--- src/rtl/edabk_tx_arb_pkg.sv ---
// Shared types and defaults for the UART transmit arbiter.
// Frame width comes from CFG_DATA_WIDTH (defaults to 8 when not supplied).
// The optional WAIT_FIN watchdog is enabled by EDABK_TX_ARB_TIMEOUT_EN.

`ifndef CFG_DATA_WIDTH
`define CFG_DATA_WIDTH 8
`endif

package edabk_tx_arb_pkg;

    // Frame scheduling states
    typedef enum logic [1:0] {
        IDLE     = 2'd0,
        GRANT    = 2'd1,
        WAIT_FIN = 2'd2,
        RELEASE  = 2'd3
    } arb_state_t;

    localparam int DEFAULT_NUM_REQ        = 4;
    localparam int DEFAULT_TIMEOUT_CYCLES = 4096;
    localparam int DEFAULT_DATA_WIDTH     = `CFG_DATA_WIDTH;

endpackage

--- src/rtl/edabk_rr_arbiter.sv ---
// Combinational round-robin pick: first set request bit scanning upward
// from rr_ptr and wrapping modulo NUM_REQ. Shared with the receiver side.

module edabk_rr_arbiter #(
    parameter int NUM_REQ   = 4,
    parameter int IDX_WIDTH = $clog2(NUM_REQ)
) (
    input  logic [NUM_REQ-1:0]   req,
    input  logic [IDX_WIDTH-1:0] rr_ptr,
    output logic [IDX_WIDTH-1:0] winner,
    output logic                 any_valid
);

    logic [IDX_WIDTH-1:0] idx;

    // Walk the requesters starting at rr_ptr; the first set bit wins
    always_comb begin
        winner    = '0;
        any_valid = 1'b0;
        idx       = '0;
        for (int i = 0; i < NUM_REQ; i++) begin
            idx = IDX_WIDTH'((int'(rr_ptr) + i) % NUM_REQ);
            if (!any_valid && req[idx]) begin
                any_valid = 1'b1;
                winner    = idx;
            end
        end
    end

endmodule

--- src/rtl/edabk_tx_arbiter.sv ---
// Round-robin scheduler for one shared UART transmitter.
// Serves NUM_REQ valid/ready requesters one frame at a time, issues the
// transmitter start pulse and holds the grant until tx_finish.
// Optional WAIT_FIN watchdog: define EDABK_TX_ARB_TIMEOUT_EN.

`ifndef CFG_DATA_WIDTH
`define CFG_DATA_WIDTH 8
`endif

module edabk_tx_arbiter
    import edabk_tx_arb_pkg::*;
#(
    parameter int NUM_REQ        = DEFAULT_NUM_REQ,
    parameter int DATA_WIDTH     = `CFG_DATA_WIDTH,
    parameter int IDX_WIDTH      = $clog2(NUM_REQ),
    parameter int TIMEOUT_CYCLES = DEFAULT_TIMEOUT_CYCLES
) (
    input  logic                          bclk,
    input  logic                          reset,
    input  logic [NUM_REQ-1:0]            req_valid,
    input  logic [NUM_REQ*DATA_WIDTH-1:0] req_data,
    output logic [NUM_REQ-1:0]            req_ready,
    output logic                          tx_start,
    output logic [DATA_WIDTH-1:0]         tx_data,
    input  logic                          tx_finish,
    output logic [IDX_WIDTH-1:0]          grant_id,
    output logic                          busy,
    output logic                          tx_timeout
);

    arb_state_t state, state_d;

    logic [IDX_WIDTH-1:0]  rr_ptr, rr_ptr_d;
    logic [IDX_WIDTH-1:0]  grant_id_d;
    logic [IDX_WIDTH-1:0]  winner;
    logic                  any_valid;
    logic [DATA_WIDTH-1:0] tx_data_d;
    logic [NUM_REQ-1:0]    req_ready_d;
    logic                  tx_start_d;
    logic                  busy_d;
    logic [DATA_WIDTH-1:0] req_words [NUM_REQ];

`ifdef EDABK_TX_ARB_TIMEOUT_EN
    localparam int CNT_W = (TIMEOUT_CYCLES > 1) ? $clog2(TIMEOUT_CYCLES) : 1;
    logic [CNT_W-1:0] wd_cnt, wd_cnt_d;
    logic             tx_timeout_d;
`else
    logic unused_timeout_cfg;
    assign unused_timeout_cfg = (TIMEOUT_CYCLES == 0);
    assign tx_timeout         = 1'b0;
`endif

    for (genvar i = 0; i < NUM_REQ; i++) begin : g_unpack
        assign req_words[i] = req_data[i*DATA_WIDTH +: DATA_WIDTH];
    end

    edabk_rr_arbiter #(
        .NUM_REQ   (NUM_REQ),
        .IDX_WIDTH (IDX_WIDTH)
    ) u_pick (
        .req       (req_valid),
        .rr_ptr    (rr_ptr),
        .winner    (winner),
        .any_valid (any_valid)
    );

    // Next-state and next-output logic; every output is registered below
    always_comb begin
        state_d     = state;
        rr_ptr_d    = rr_ptr;
        tx_data_d   = tx_data;
        grant_id_d  = grant_id;
        tx_start_d  = 1'b0;
        req_ready_d = '0;
`ifdef EDABK_TX_ARB_TIMEOUT_EN
        wd_cnt_d     = wd_cnt;
        tx_timeout_d = 1'b0;
`endif
        case (state)
            IDLE: begin
                if (any_valid) begin
                    state_d     = GRANT;
                    tx_data_d   = req_words[winner];
                    grant_id_d  = winner;
                    tx_start_d  = 1'b1;
                    req_ready_d = NUM_REQ'(1) << winner;
                end
            end
            GRANT: begin
                state_d = WAIT_FIN;
`ifdef EDABK_TX_ARB_TIMEOUT_EN
                wd_cnt_d = '0;
`endif
            end
            WAIT_FIN: begin
                if (tx_finish) begin
                    state_d = RELEASE;
                end
`ifdef EDABK_TX_ARB_TIMEOUT_EN
                else if (wd_cnt == CNT_W'(TIMEOUT_CYCLES - 1)) begin
                    state_d      = RELEASE;
                    tx_timeout_d = 1'b1;
                end else begin
                    wd_cnt_d = wd_cnt + 1'b1;
                end
`endif
            end
            RELEASE: begin
                state_d  = IDLE;
                rr_ptr_d = (grant_id == IDX_WIDTH'(NUM_REQ - 1)) ? '0 : grant_id + 1'b1;
            end
            default: state_d = IDLE;
        endcase
    end

    assign busy_d = (state_d != IDLE);

    // State and registered outputs, synchronous reset
    always_ff @(posedge bclk) begin
        if (reset) begin
            state     <= IDLE;
            rr_ptr    <= '0;
            tx_data   <= '0;
            grant_id  <= '0;
            tx_start  <= 1'b0;
            req_ready <= '0;
            busy      <= 1'b0;
        end else begin
            state     <= state_d;
            rr_ptr    <= rr_ptr_d;
            tx_data   <= tx_data_d;
            grant_id  <= grant_id_d;
            tx_start  <= tx_start_d;
            req_ready <= req_ready_d;
            busy      <= busy_d;
        end
    end

`ifdef EDABK_TX_ARB_TIMEOUT_EN
    // Watchdog counter and its abort pulse
    always_ff @(posedge bclk) begin
        if (reset) begin
            wd_cnt     <= '0;
            tx_timeout <= 1'b0;
        end else begin
            wd_cnt     <= wd_cnt_d;
            tx_timeout <= tx_timeout_d;
        end
    end
`endif

endmodule

--- config.mk ---
export PLATFORM = asap7
export DESIGN_NAME = edabk_tx_arbiter
export DESIGN_NICKNAME = d
export VERILOG_FILES = /design/src/rtl/edabk_tx_arb_pkg.sv /design/src/rtl/edabk_rr_arbiter.sv /design/src/rtl/edabk_tx_arbiter.sv
export SDC_FILE = /design/constraint.sdc
export NUM_CORES = 1
export LEC_CHECK = 0
export ABC_AREA = 0
export BUFFER_PORTS_ARGS = -buffer_cell BUFx4_ASAP7_75t_R
export CAP_MARGIN = 20
export CORE_UTILIZATION = 30
export CORNER = BC
export DETAILED_ROUTE_END_ITERATION = 6
export GPL_TIMING_DRIVEN = 0
export REMOVE_ABC_BUFFERS = 1
export SLEW_MARGIN = 5
export SYNTH_ARGS = -nofsm -noshare
export SYNTH_HDL_FRONTEND = slang
export SYNTH_SLANG_ARGS = --single-unit
--- constraint.sdc ---
# times in ps, capacitances in fF
create_clock -name bclk -period 220 [get_ports bclk]
set_input_delay 11 -clock bclk [delete_from_list [all_inputs] [get_ports bclk]]
set_output_delay 11 -clock bclk [all_outputs]
set_load 1 [all_outputs]
==> run_results.csv, run 1 <==
group,metric,value,unit
floorplan,io_pins,56,
sta,finalHoldViolations,0,
critical_path,cp-endpoint,"tx_data[7]",
place,place_hpwl,295,µm
yosys,ys.flop_type,"DFFHQNx1",
yosys,synthArstFlopShare,0,
outcome,status,"finished, final reports clean",
sta,max-slew-margin-rel,0.736,
critical_path,start_kind,"flop",
hold_path,hp-class,"in2reg",
cts,clk_pin_slew,25,ps
power_and_ir_drop,leakage,13.7,nW
cts,cts_tree,"done",
critical_path,r2r_setup_slack,33,ps
cts,cts_root_buf,"BUFx2",
cts,cts_inserted_buffers,3,
finish,num_antenna_cells,0,
drt,via_count,1249,
floorplan,dieArea,88.7,µm²
flow_run,maxCapViolCount,0,
drt,via_per_inst,5.23,
cts,cts.sinks,20,
yosys,syn_inst,133,
cts,cts_setup_buffers,0,
cts,postCtsHoldBufs,0,
yosys,avgSynthCellArea,0.124,µm²
floorplan,die_h,9.42,µm
grt,gr-total-overflow,0,
power_and_ir_drop,power,0.434,mW
finish,layout-drive-gt1-share,0.492,
drt,drc_errors,0,
sta,worstMarginPinSlew,84.6,ps
critical_path,crit_start,"rr_ptr[1]",
sta,period_share,0.851,
grt,grtUsageTotal,0.0514,
power_and_ir_drop,irDropWorstVdd,0.00377,V
critical_path,r2r-end,"tx_data[7]",
drt,drt_pass1_iterations,4,
critical_path,critical_path_class,"reg2reg",
yosys,yosysWarnings,1,
drt,avgRoutedWirePerCell,1.49,µm
critical_path,crit_required,249,ps
yosys,netlist-cell-type-count,23,
critical_path,rr_worst_depth,5,
drt,wl,355,µm
sta,setup_viol,0,
sta,grt_setup_unrepaired,"false",
floorplan,initial_core_util,0.308,
yosys,synth_seq_area_share,0.353,
yosys,synthesis.area,16.5,µm²
sta,clock_skew,2.32,ps
drt,drt_iter0_markers,13,
critical_path,cp.arrival,216,ps
floorplan,placementRows,27,
cts,post_cts_resize_count,0,
finish,fill_cells,280,
yosys,ys_ff_latch,20,
power_and_ir_drop,powerDensity,18600,nW/µm²
place,place.gp.congestion,0.499,
sta,fmax,5340,MHz
cts,htree_levels,1,
floorplan,fp.dieW,9.42,µm
cts,clockBufferDepth,2,
critical_path,critPathCaptureType,"flop",
grt,grt_pass1_wl,579,µm
sta,min_period,187,ps
finish,nNetsFinal,225,
drt,ant_nets,0,
grt,grt_pass1_vias,1363,
grt,grt_start_max_net_pins,20,
finish,area_growth,41.8,%
critical_path,timing.rr.start,"rr_ptr[1]",
sta,fin_tns_setup,0,ps
critical_path,cp_max_fo,18,
floorplan,core_area,53.5,µm²
place,io_buffers,54,
cts,clk_latency,34,ps
sta,finalMaxSlewViolations,0,
## metrics by stage
stage / setup slack (ps) / instances / hold WS, ps / utilization / instance area [µm²]
5_1_grt: 23.1 / 239 / 2.71 / 0.437 / 23.4
2_1_floorplan: 42.6 / 127 / 21.6 / - / 16.0
6_report: 32.8 / 239 / 3.27 / 0.437 / 23.4
3_3_place_gp: 30.7 / 235 / 40.9 / 0.431 / 23.1
4_1_cts: 31.5 / 239 / 2.69 / 0.437 / 23.4
3_5_place_dp: 27.8 / 235 / 41.7 / 0.431 / 23.1
## cells in the mapped netlist, types with 2 or more instances
master | number | area, µm²
OAI22x1 | 3 | 0.437
INVx1 | 23 | 1.01
NAND2x1 | 2 | 0.175
AO221x1 | 7 | 1.02
AND2x2 | 22 | 1.92
OA211x2 | 3 | 0.350
AO22x1 | 16 | 2.10
AND3x1 | 6 | 0.525
OR2x2 | 2 | 0.175
NOR2x1 | 8 | 0.700
AO221x2 | 2 | 0.321
DFFHQNx1 | 20 | 5.83
AO21x1 | 5 | 0.437
BUFx2 | 4 | 0.292
XOR2x2 | 2 | 0.321
## flip-flops by register name (all words and copies together), names as in the netlist
register,cells
tx_start,1
busy,1
tx_data,8
state,2
req_ready,4
rr_ptr,2
grant_id,2
## cell type report
cell class	count	area, µm²	share of cell area
Tie cell	1	0.0437	0.00187
Sequential cell	20	5.83	0.249
Timing Repair Buffer	54	5.51	0.236
Multi-Input combinational cell	83	9.10	0.389
Clock buffer	4	0.335	0.0143
Inverter	23	1.01	0.0430
Tap cell	54	1.57	0.0673
## worst min path at each step
stage / from / to / cells after the start
after floorplan: reset / state[0] / 2
after global placement: reset / state[0] / 3
after detailed placement: grant_id[1] / grant_id[1] / 1
after CTS: reset / state[0] / 3
after global routing: reset / state[0] / 3
final: reset / state[0] / 3
## critical path: stages, from the launching register on
cell	delay, ps
DFFHQNx1	52
AND2x2	23
AO21x1	18
AOI22x1	38
AO22x1	26
AO221x2	23
## cell families after synthesis
| family | Yosys count | share of synthesized area |
|---|---|---|
| buf+inv | 29 | 0.0928 |
| compound gates | 38 | 0.299 |
| xor+xnor | 2 | 0.0194 |
| other cells | 1 | 0.00265 |
| flops | 20 | 0.353 |
| simple gates | 43 | 0.233 |
## layer usage
| metal | vias to the layer above | global-route usage | wire length [µm] |
|---|---|---|---|
| M7 | - | 0 | 0 |
| M6 | 0 | 0 | 0 |
| M5 | 0 | 0.0209 | 20 |
| M4 | 20 | 0.0456 | 58 |
| M3 | 81 | 0.0927 | 148 |
| M2 | 589 | 0.0944 | 128 |
| M1 | 559 | - | - |
## where the power goes
group / internal [mW] / switching [mW]
logic: 0.104 / 0.0645
registers: 0.176 / 0.0186
clock network: 0.0295 / 0.0425
## placed cells by master (no fill, tap or decap), types with 2 or more instances in the layout
master	Yosys	layout
BUFx2	4	3
AO221x1	7	7
OAI22x1	3	3
INVx1	23	23
NAND2x1	2	2
OR2x2	2	2
AND3x1	6	6
DFFHQNx1	20	20
BUFx4	0	54
OA211x2	3	3
AO221x2	2	2
NOR2x1	8	8
AO21x1	5	5
AND2x2	22	22
XOR2x2	2	2
AO22x1	16	16
(Power assumes the default switching activity.)
==> inputs of run 2 (changes only) <==
BUFFER_PORTS_ARGS = default   (was -buffer_cell BUFx4_ASAP7_75t_R)
DONT_BUFFER_PORTS = 1   (was default)
==> run 2 against run 1 <==
Net effect: die area did not move; largest cell class unchanged; worst setup slack got worse by 16 ps; final area fell by 16%; sequential power barely moved.
==> run_results.csv, run 2 (synthesized netlist as in run 1, its figures left out) <==
group,metric,value,unit
outcome,status,"finished, final reports clean",
floorplan,initial_core_util,0.308,
finish,instances_no_fill,209,
drt,m2_length,133,µm
cts,clk_pin_slew,27,ps
finish,final_common_cell,"BUFx2",
critical_path,cp_top_family,"compound AO/OA/AOI/OAI gates",
finish,layout-drive-gt1-share,0.394,
sta,worstMarginPinSlew,85.0,ps
cts,cts_setup_buffers,0,
critical_path,crit_required,248,ps
place,post_dp_cell_area,17.6,µm²
critical_path,cpMaxStageDelayCell,"DFFHQNx1",
drt,wl,355,µm
cts,clk_latency,35,ps
sta,grt_setup_unrepaired,"false",
grt,grtUsageTotal,0.0489,
sta,period_share,0.924,
critical_path,rr_worst_depth,6,
grt,grt_pass1_vias,1273,
critical_path,cp_max_fo,18,
finish,top_regs,"tx_data x8, req_ready x4",
hold_path,hold_end,"grant_id[1]",
floorplan,fp.dieW,9.42,µm
place,place.gp.congestion,0.516,
drt,avgRoutedWirePerCell,1.70,µm
finish,largest-register,"tx_data",
floorplan,dieArea,88.7,µm²
hold_path,hp-class,"in2reg",
finish,largest_reg_flops,8,
drt,wl_m4,44,µm
power_and_ir_drop,powerDensity,20000,nW/µm²
hold_path,hold_start,"reset",
drt,via_per_inst,5.77,
flow_run,maxCapViolCount,0,
finish,nNetsFinal,195,
critical_path,r2r-end,"tx_data[7]",
power_and_ir_drop,irDropWorstVdd,0.00353,V
place,place_hpwl,273,µm
critical_path,start_kind,"flop",
sta,clock_skew,2.72,ps
cts,cts_root_buf,"BUFx2",
floorplan,die_h,9.42,µm
floorplan,io_pins,56,
critical_path,critPathBufInv,2,
critical_path,cp.arrival,231,ps
drt,via_count,1206,
power_and_ir_drop,leakage,10.6,nW
grt,grt_pass1_wl,543,µm
drt,wl_m3,159,µm
finish,multi_input_area,9.10,µm²
critical_path,critPathCaptureType,"flop",
cts,clockBufferDepth,2,
sta,max-slew-margin-rel,0.735,
critical_path,crit_path_max_incr_delay,54,ps
critical_path,r2r_setup_slack,17,ps
sta,fin_tns_setup,0,ps
critical_path,timing.rr.start,"rr_ptr[1]",
finish,fill_cells,270,
critical_path,crit_chain,"INVx1 > AO21x1 > AOI22x1 > AO22x1 > AO221x2 > BUFx2",
floorplan,placementRows,27,
floorplan,core_area,53.5,µm²
critical_path,critical_path_class,"reg2reg",
cts,cts_inserted_buffers,3,
place,io_buffers,0,
finish,area_growth,18.7,%
sta,finalMaxSlewViolations,0,
sta,setup_viol,0,
cts,cts.sinks,20,
drt,drc_errors,0,
sta,finalHoldViolations,0,
drt,drt_pass1_iterations,3,
grt,gr-total-overflow,0,
cts,htree_levels,1,
hold_path,holdPathStages,2,
finish,fin_area,19.6,µm²
drt,highest_layer,"M5",
drt,drt_iter0_markers,8,
cts,cts_tree,"done",
sta,fmax,4920,MHz
finish,num_antenna_cells,0,
sta,min_period,203,ps
place,place_inst,181,
finish,seq_area,5.83,µm²
finish,most-common-layout-cells,"27 x BUFx2, 23 x INVx1, 22 x AND2x2",
grt,grt_start_max_net_pins,20,
drt,ant_nets,0,
run 2: worst register-to-register path, delay by kind of cell (launching register included):
family | cells | stage delay, ps
flip-flops | 1 | 54
AO/OA/AOI/OAI | 4 | 111
buffers and inverters | 2 | 32
run 2: layout make-up:
class	instances	share of cell area
clock buffers	3	0.0112
inverters	23	0.0513
multi-input cells	83	0.464
flip-flops and latches	20	0.298
clock inverters	1	0.00372
well taps	54	0.0804
repair buffers	24	0.0893
tie cells	1	0.00223
run 2: what timing repair did:
action | CTS | global route
gates resized for setup | 0 | 0
endpoints found under the setup margin | 0 | 0
hold endpoints to repair | 15 | 0
hold buffers | 24 | 0
run 2: worst max path at each step:
stage                         start          to  depth (start not counted)
final                     rr_ptr[1]  tx_data[7]                          6
after detailed placement  rr_ptr[1]  tx_data[7]                          5
after global placement    rr_ptr[1]  tx_data[7]                          5
after global routing      rr_ptr[1]  tx_data[7]                          6
after CTS                 rr_ptr[1]  tx_data[7]                          6
after floorplan           rr_ptr[1]  tx_data[7]                          5
run 2: power breakdown:
| group | switching [mW] | internal, mW | leakage [nW] |
|---|---|---|---|
| combinational | 0.0602 | 0.0712 | 7.16 |
| sequential | 0.0187 | 0.176 | 3.24 |
| clock | 0.0452 | 0.0212 | 0.179 |
| total | 0.124 | 0.268 | 10.6 |
run 2: layer usage:
metal	up-vias	global-route usage
M1	499	-
M3	85	0.0991
M4	20	0.0368
M2	602	0.0863
M6	0	0
M7	-	0
M5	0	0.0161
run 2: through the flow:
step | setup WS (ps) | hold slack, ps | power (mW) | utilization
global placement | 31.7 | 23.3 | 0.311 | 0.328
floorplan | 42.6 | 21.6 | 0.300 | -
global route | 7.28 | 5.10 | 0.405 | 0.366
CTS | 15.7 | 4.67 | 0.395 | 0.366
detailed placement | 26.8 | 25.5 | 0.313 | 0.328
finish | 16.6 | 4.30 | 0.392 | 0.366
==> inputs of run 3 (changes only) <==
CTS_BUF_LIST = BUFx8_ASAP7_75t_R   (was default)
==> run 3 against run 2 <==
Net effect: final area is 0.45% higher; via count is 0.50% lower; clock-buffer cell count stayed put; non-clock buffer count is 3 lower; highest routed layer unchanged; sequential power hardly changed; combinational power hardly changed; fmax is 0.30% higher; largest power group unchanged; wire length is 0.56% lower; cell count is 1.4% lower; register-to-register slack hardly changed; core utilization is 0.16 points higher; clock skew is 1.6 ps lower.
==> run_results.csv, run 3 (synthesized netlist as in run 1, its figures left out) <==
group,metric,value,unit
outcome,status,"finished, final reports clean",
critical_path,critical_path_class,"reg2reg",
drt,drc_errors,0,
cts,clk_latency,34,ps
cts,clockBufferDepth,2,
sta,period_share,0.922,
critical_path,cp.arrival,233,ps
flow_run,maxCapViolCount,0,
finish,nNetsFinal,192,
floorplan,io_pins,56,
drt,avgRoutedWirePerCell,1.71,µm
grt,top_usage_layer,"M3",
finish,fill_cells,268,
sta,worst_slack,17.2,ps
floorplan,die_h,9.42,µm
finish,largest-register,"tx_data",
finish,seq_area,5.83,µm²
finish,final_common_cell,"INVx1",
finish,num_antenna_cells,0,
floorplan,dieArea,88.7,µm²
grt,m4_usage,0.0377,
grt,grt_pass1_wl,541,µm
floorplan,fp.dieW,9.42,µm
place,io_buffers,0,
cts,post_cts_resize_count,0,
grt,grt_start_max_net_pins,20,
sta,worstMarginPinSlew,85.0,ps
finish,largest_reg_flops,8,
drt,drt_pass1_iterations,2,
sta,min_period,203,ps
finish,multi_input_area,9.10,µm²
sta,setup_viol,0,
cts,clk_pin_slew,12,ps
critical_path,crit_start,"rr_ptr[1]",
cts,cts_tree,"done",
sta,clock_skew,1.09,ps
place,place_hpwl,273,µm
drt,via_per_inst,5.83,
critical_path,cp_max_fo,19,
drt,via_count,1200,
finish,layout-drive-gt1-share,0.382,
critical_path,timing.rr.start,"rr_ptr[1]",
floorplan,placementRows,27,
floorplan,initial_core_util,0.308,
sta,finalMaxSlewViolations,0,
grt,m2_usage,0.0867,
power_and_ir_drop,irDropWorstVdd,0.00530,V
hold_path,hold_end,"grant_id[1]",
power_and_ir_drop,powerDensity,22200,nW/µm²
critical_path,r2r_setup_slack,17,ps
finish,most-common-layout-cells,"23 x INVx1, 22 x AND2x2, 21 x BUFx2",
sta,fmax,4930,MHz
cts,cts.sinks,20,
grt,grtUsageTotal,0.0486,
critical_path,r2r-end,"tx_data[7]",
grt,gr-total-overflow,0,
cts,cts_root_buf,"BUFx8",
place,dp_slack,26.8,ps
critical_path,rr_worst_depth,6,
finish,area_growth,19.3,%
sta,max-slew-margin-rel,0.735,
critical_path,critPathCaptureType,"flop",
critical_path,start_kind,"flop",
drt,wl,353,µm
grt,grt_use_m3,0.0974,
hold_path,hold_start,"req_valid[3]",
cts,htree_levels,1,
power_and_ir_drop,leakage,10.8,nW
finish,top_regs,"tx_data x8, req_ready x4",
critical_path,crit_required,250,ps
floorplan,core_area,53.5,µm²
drt,ant_nets,0,
sta,finalHoldViolations,0,
hold_path,holdPathStages,3,
sta,fin_tns_setup,0,ps
cts,cts_inserted_buffers,3,
drt,drt_iter0_markers,11,
hold_path,hp-class,"in2reg",
place,place.gp.congestion,0.516,
grt,grt_pass1_vias,1265,
sta,grt_setup_unrepaired,"false",
run 3: power breakdown:
part           switching [mW]  internal (mW)  leakage, nW
Clock                  0.0473         0.0642        0.506
Combinational          0.0599         0.0704         7.03
Sequential             0.0187          0.177         3.24
run 3: layout make-up:
type / instances / share of cell area
tie cells: 1 / 0.00222
repair buffers: 21 / 0.0778
inverters: 23 / 0.0511
clock inverters: 1 / 0.00370
well taps: 54 / 0.0800
flip-flops and latches: 20 / 0.296
multi-input cells: 83 / 0.462
clock buffers: 3 / 0.0267
run 3: per-layer routing:
| layer | wire length (µm) | share of wire |
|---|---|---|
| M3 | 159 | 0.45 |
| M7 | 0 | 0 |
| M6 | 0 | 0 |
| M4 | 46 | 0.13 |
| M2 | 128 | 0.36 |
| M5 | 17 | 0.048 |
run 3: how the worst max path moves through the flow:
stage	endpoint	slack [ps]	depth (start not counted)
after floorplan	tx_data[7]	43	5
after global placement	tx_data[7]	32	5
after detailed placement	tx_data[7]	27	5
after CTS	tx_data[7]	18	6
after global routing	tx_data[7]	11	6
final	tx_data[7]	17	6
run 3: metrics by stage:
stage / hold slack, ps / cell area [µm²] / utilization / instances / total power [mW]
after CTS: 2.68 / 19.7 / 0.368 / 206 / 0.440
final: 2.62 / 19.7 / 0.368 / 206 / 0.438
after global routing: 2.97 / 19.7 / 0.368 / 206 / 0.451
after floorplan: 21.6 / 16.0 / - / 127 / 0.300
after global placement: 23.3 / 17.6 / 0.328 / 181 / 0.311
after detailed placement: 25.5 / 17.6 / 0.328 / 181 / 0.313
run 3: worst max-delay path, stage by stage, from the launching register on:
cell and delay, ps:
DFFHQNx1 51, INVx1 18, AO21x1 23, AO221x2 42, AO22x1 24, AO221x2 25
BUFx2 13
run 3: timing repair:
item	CTS	global route
endpoints found under the hold margin	13	0
hold buffers	21	0
setup buffers	0	0
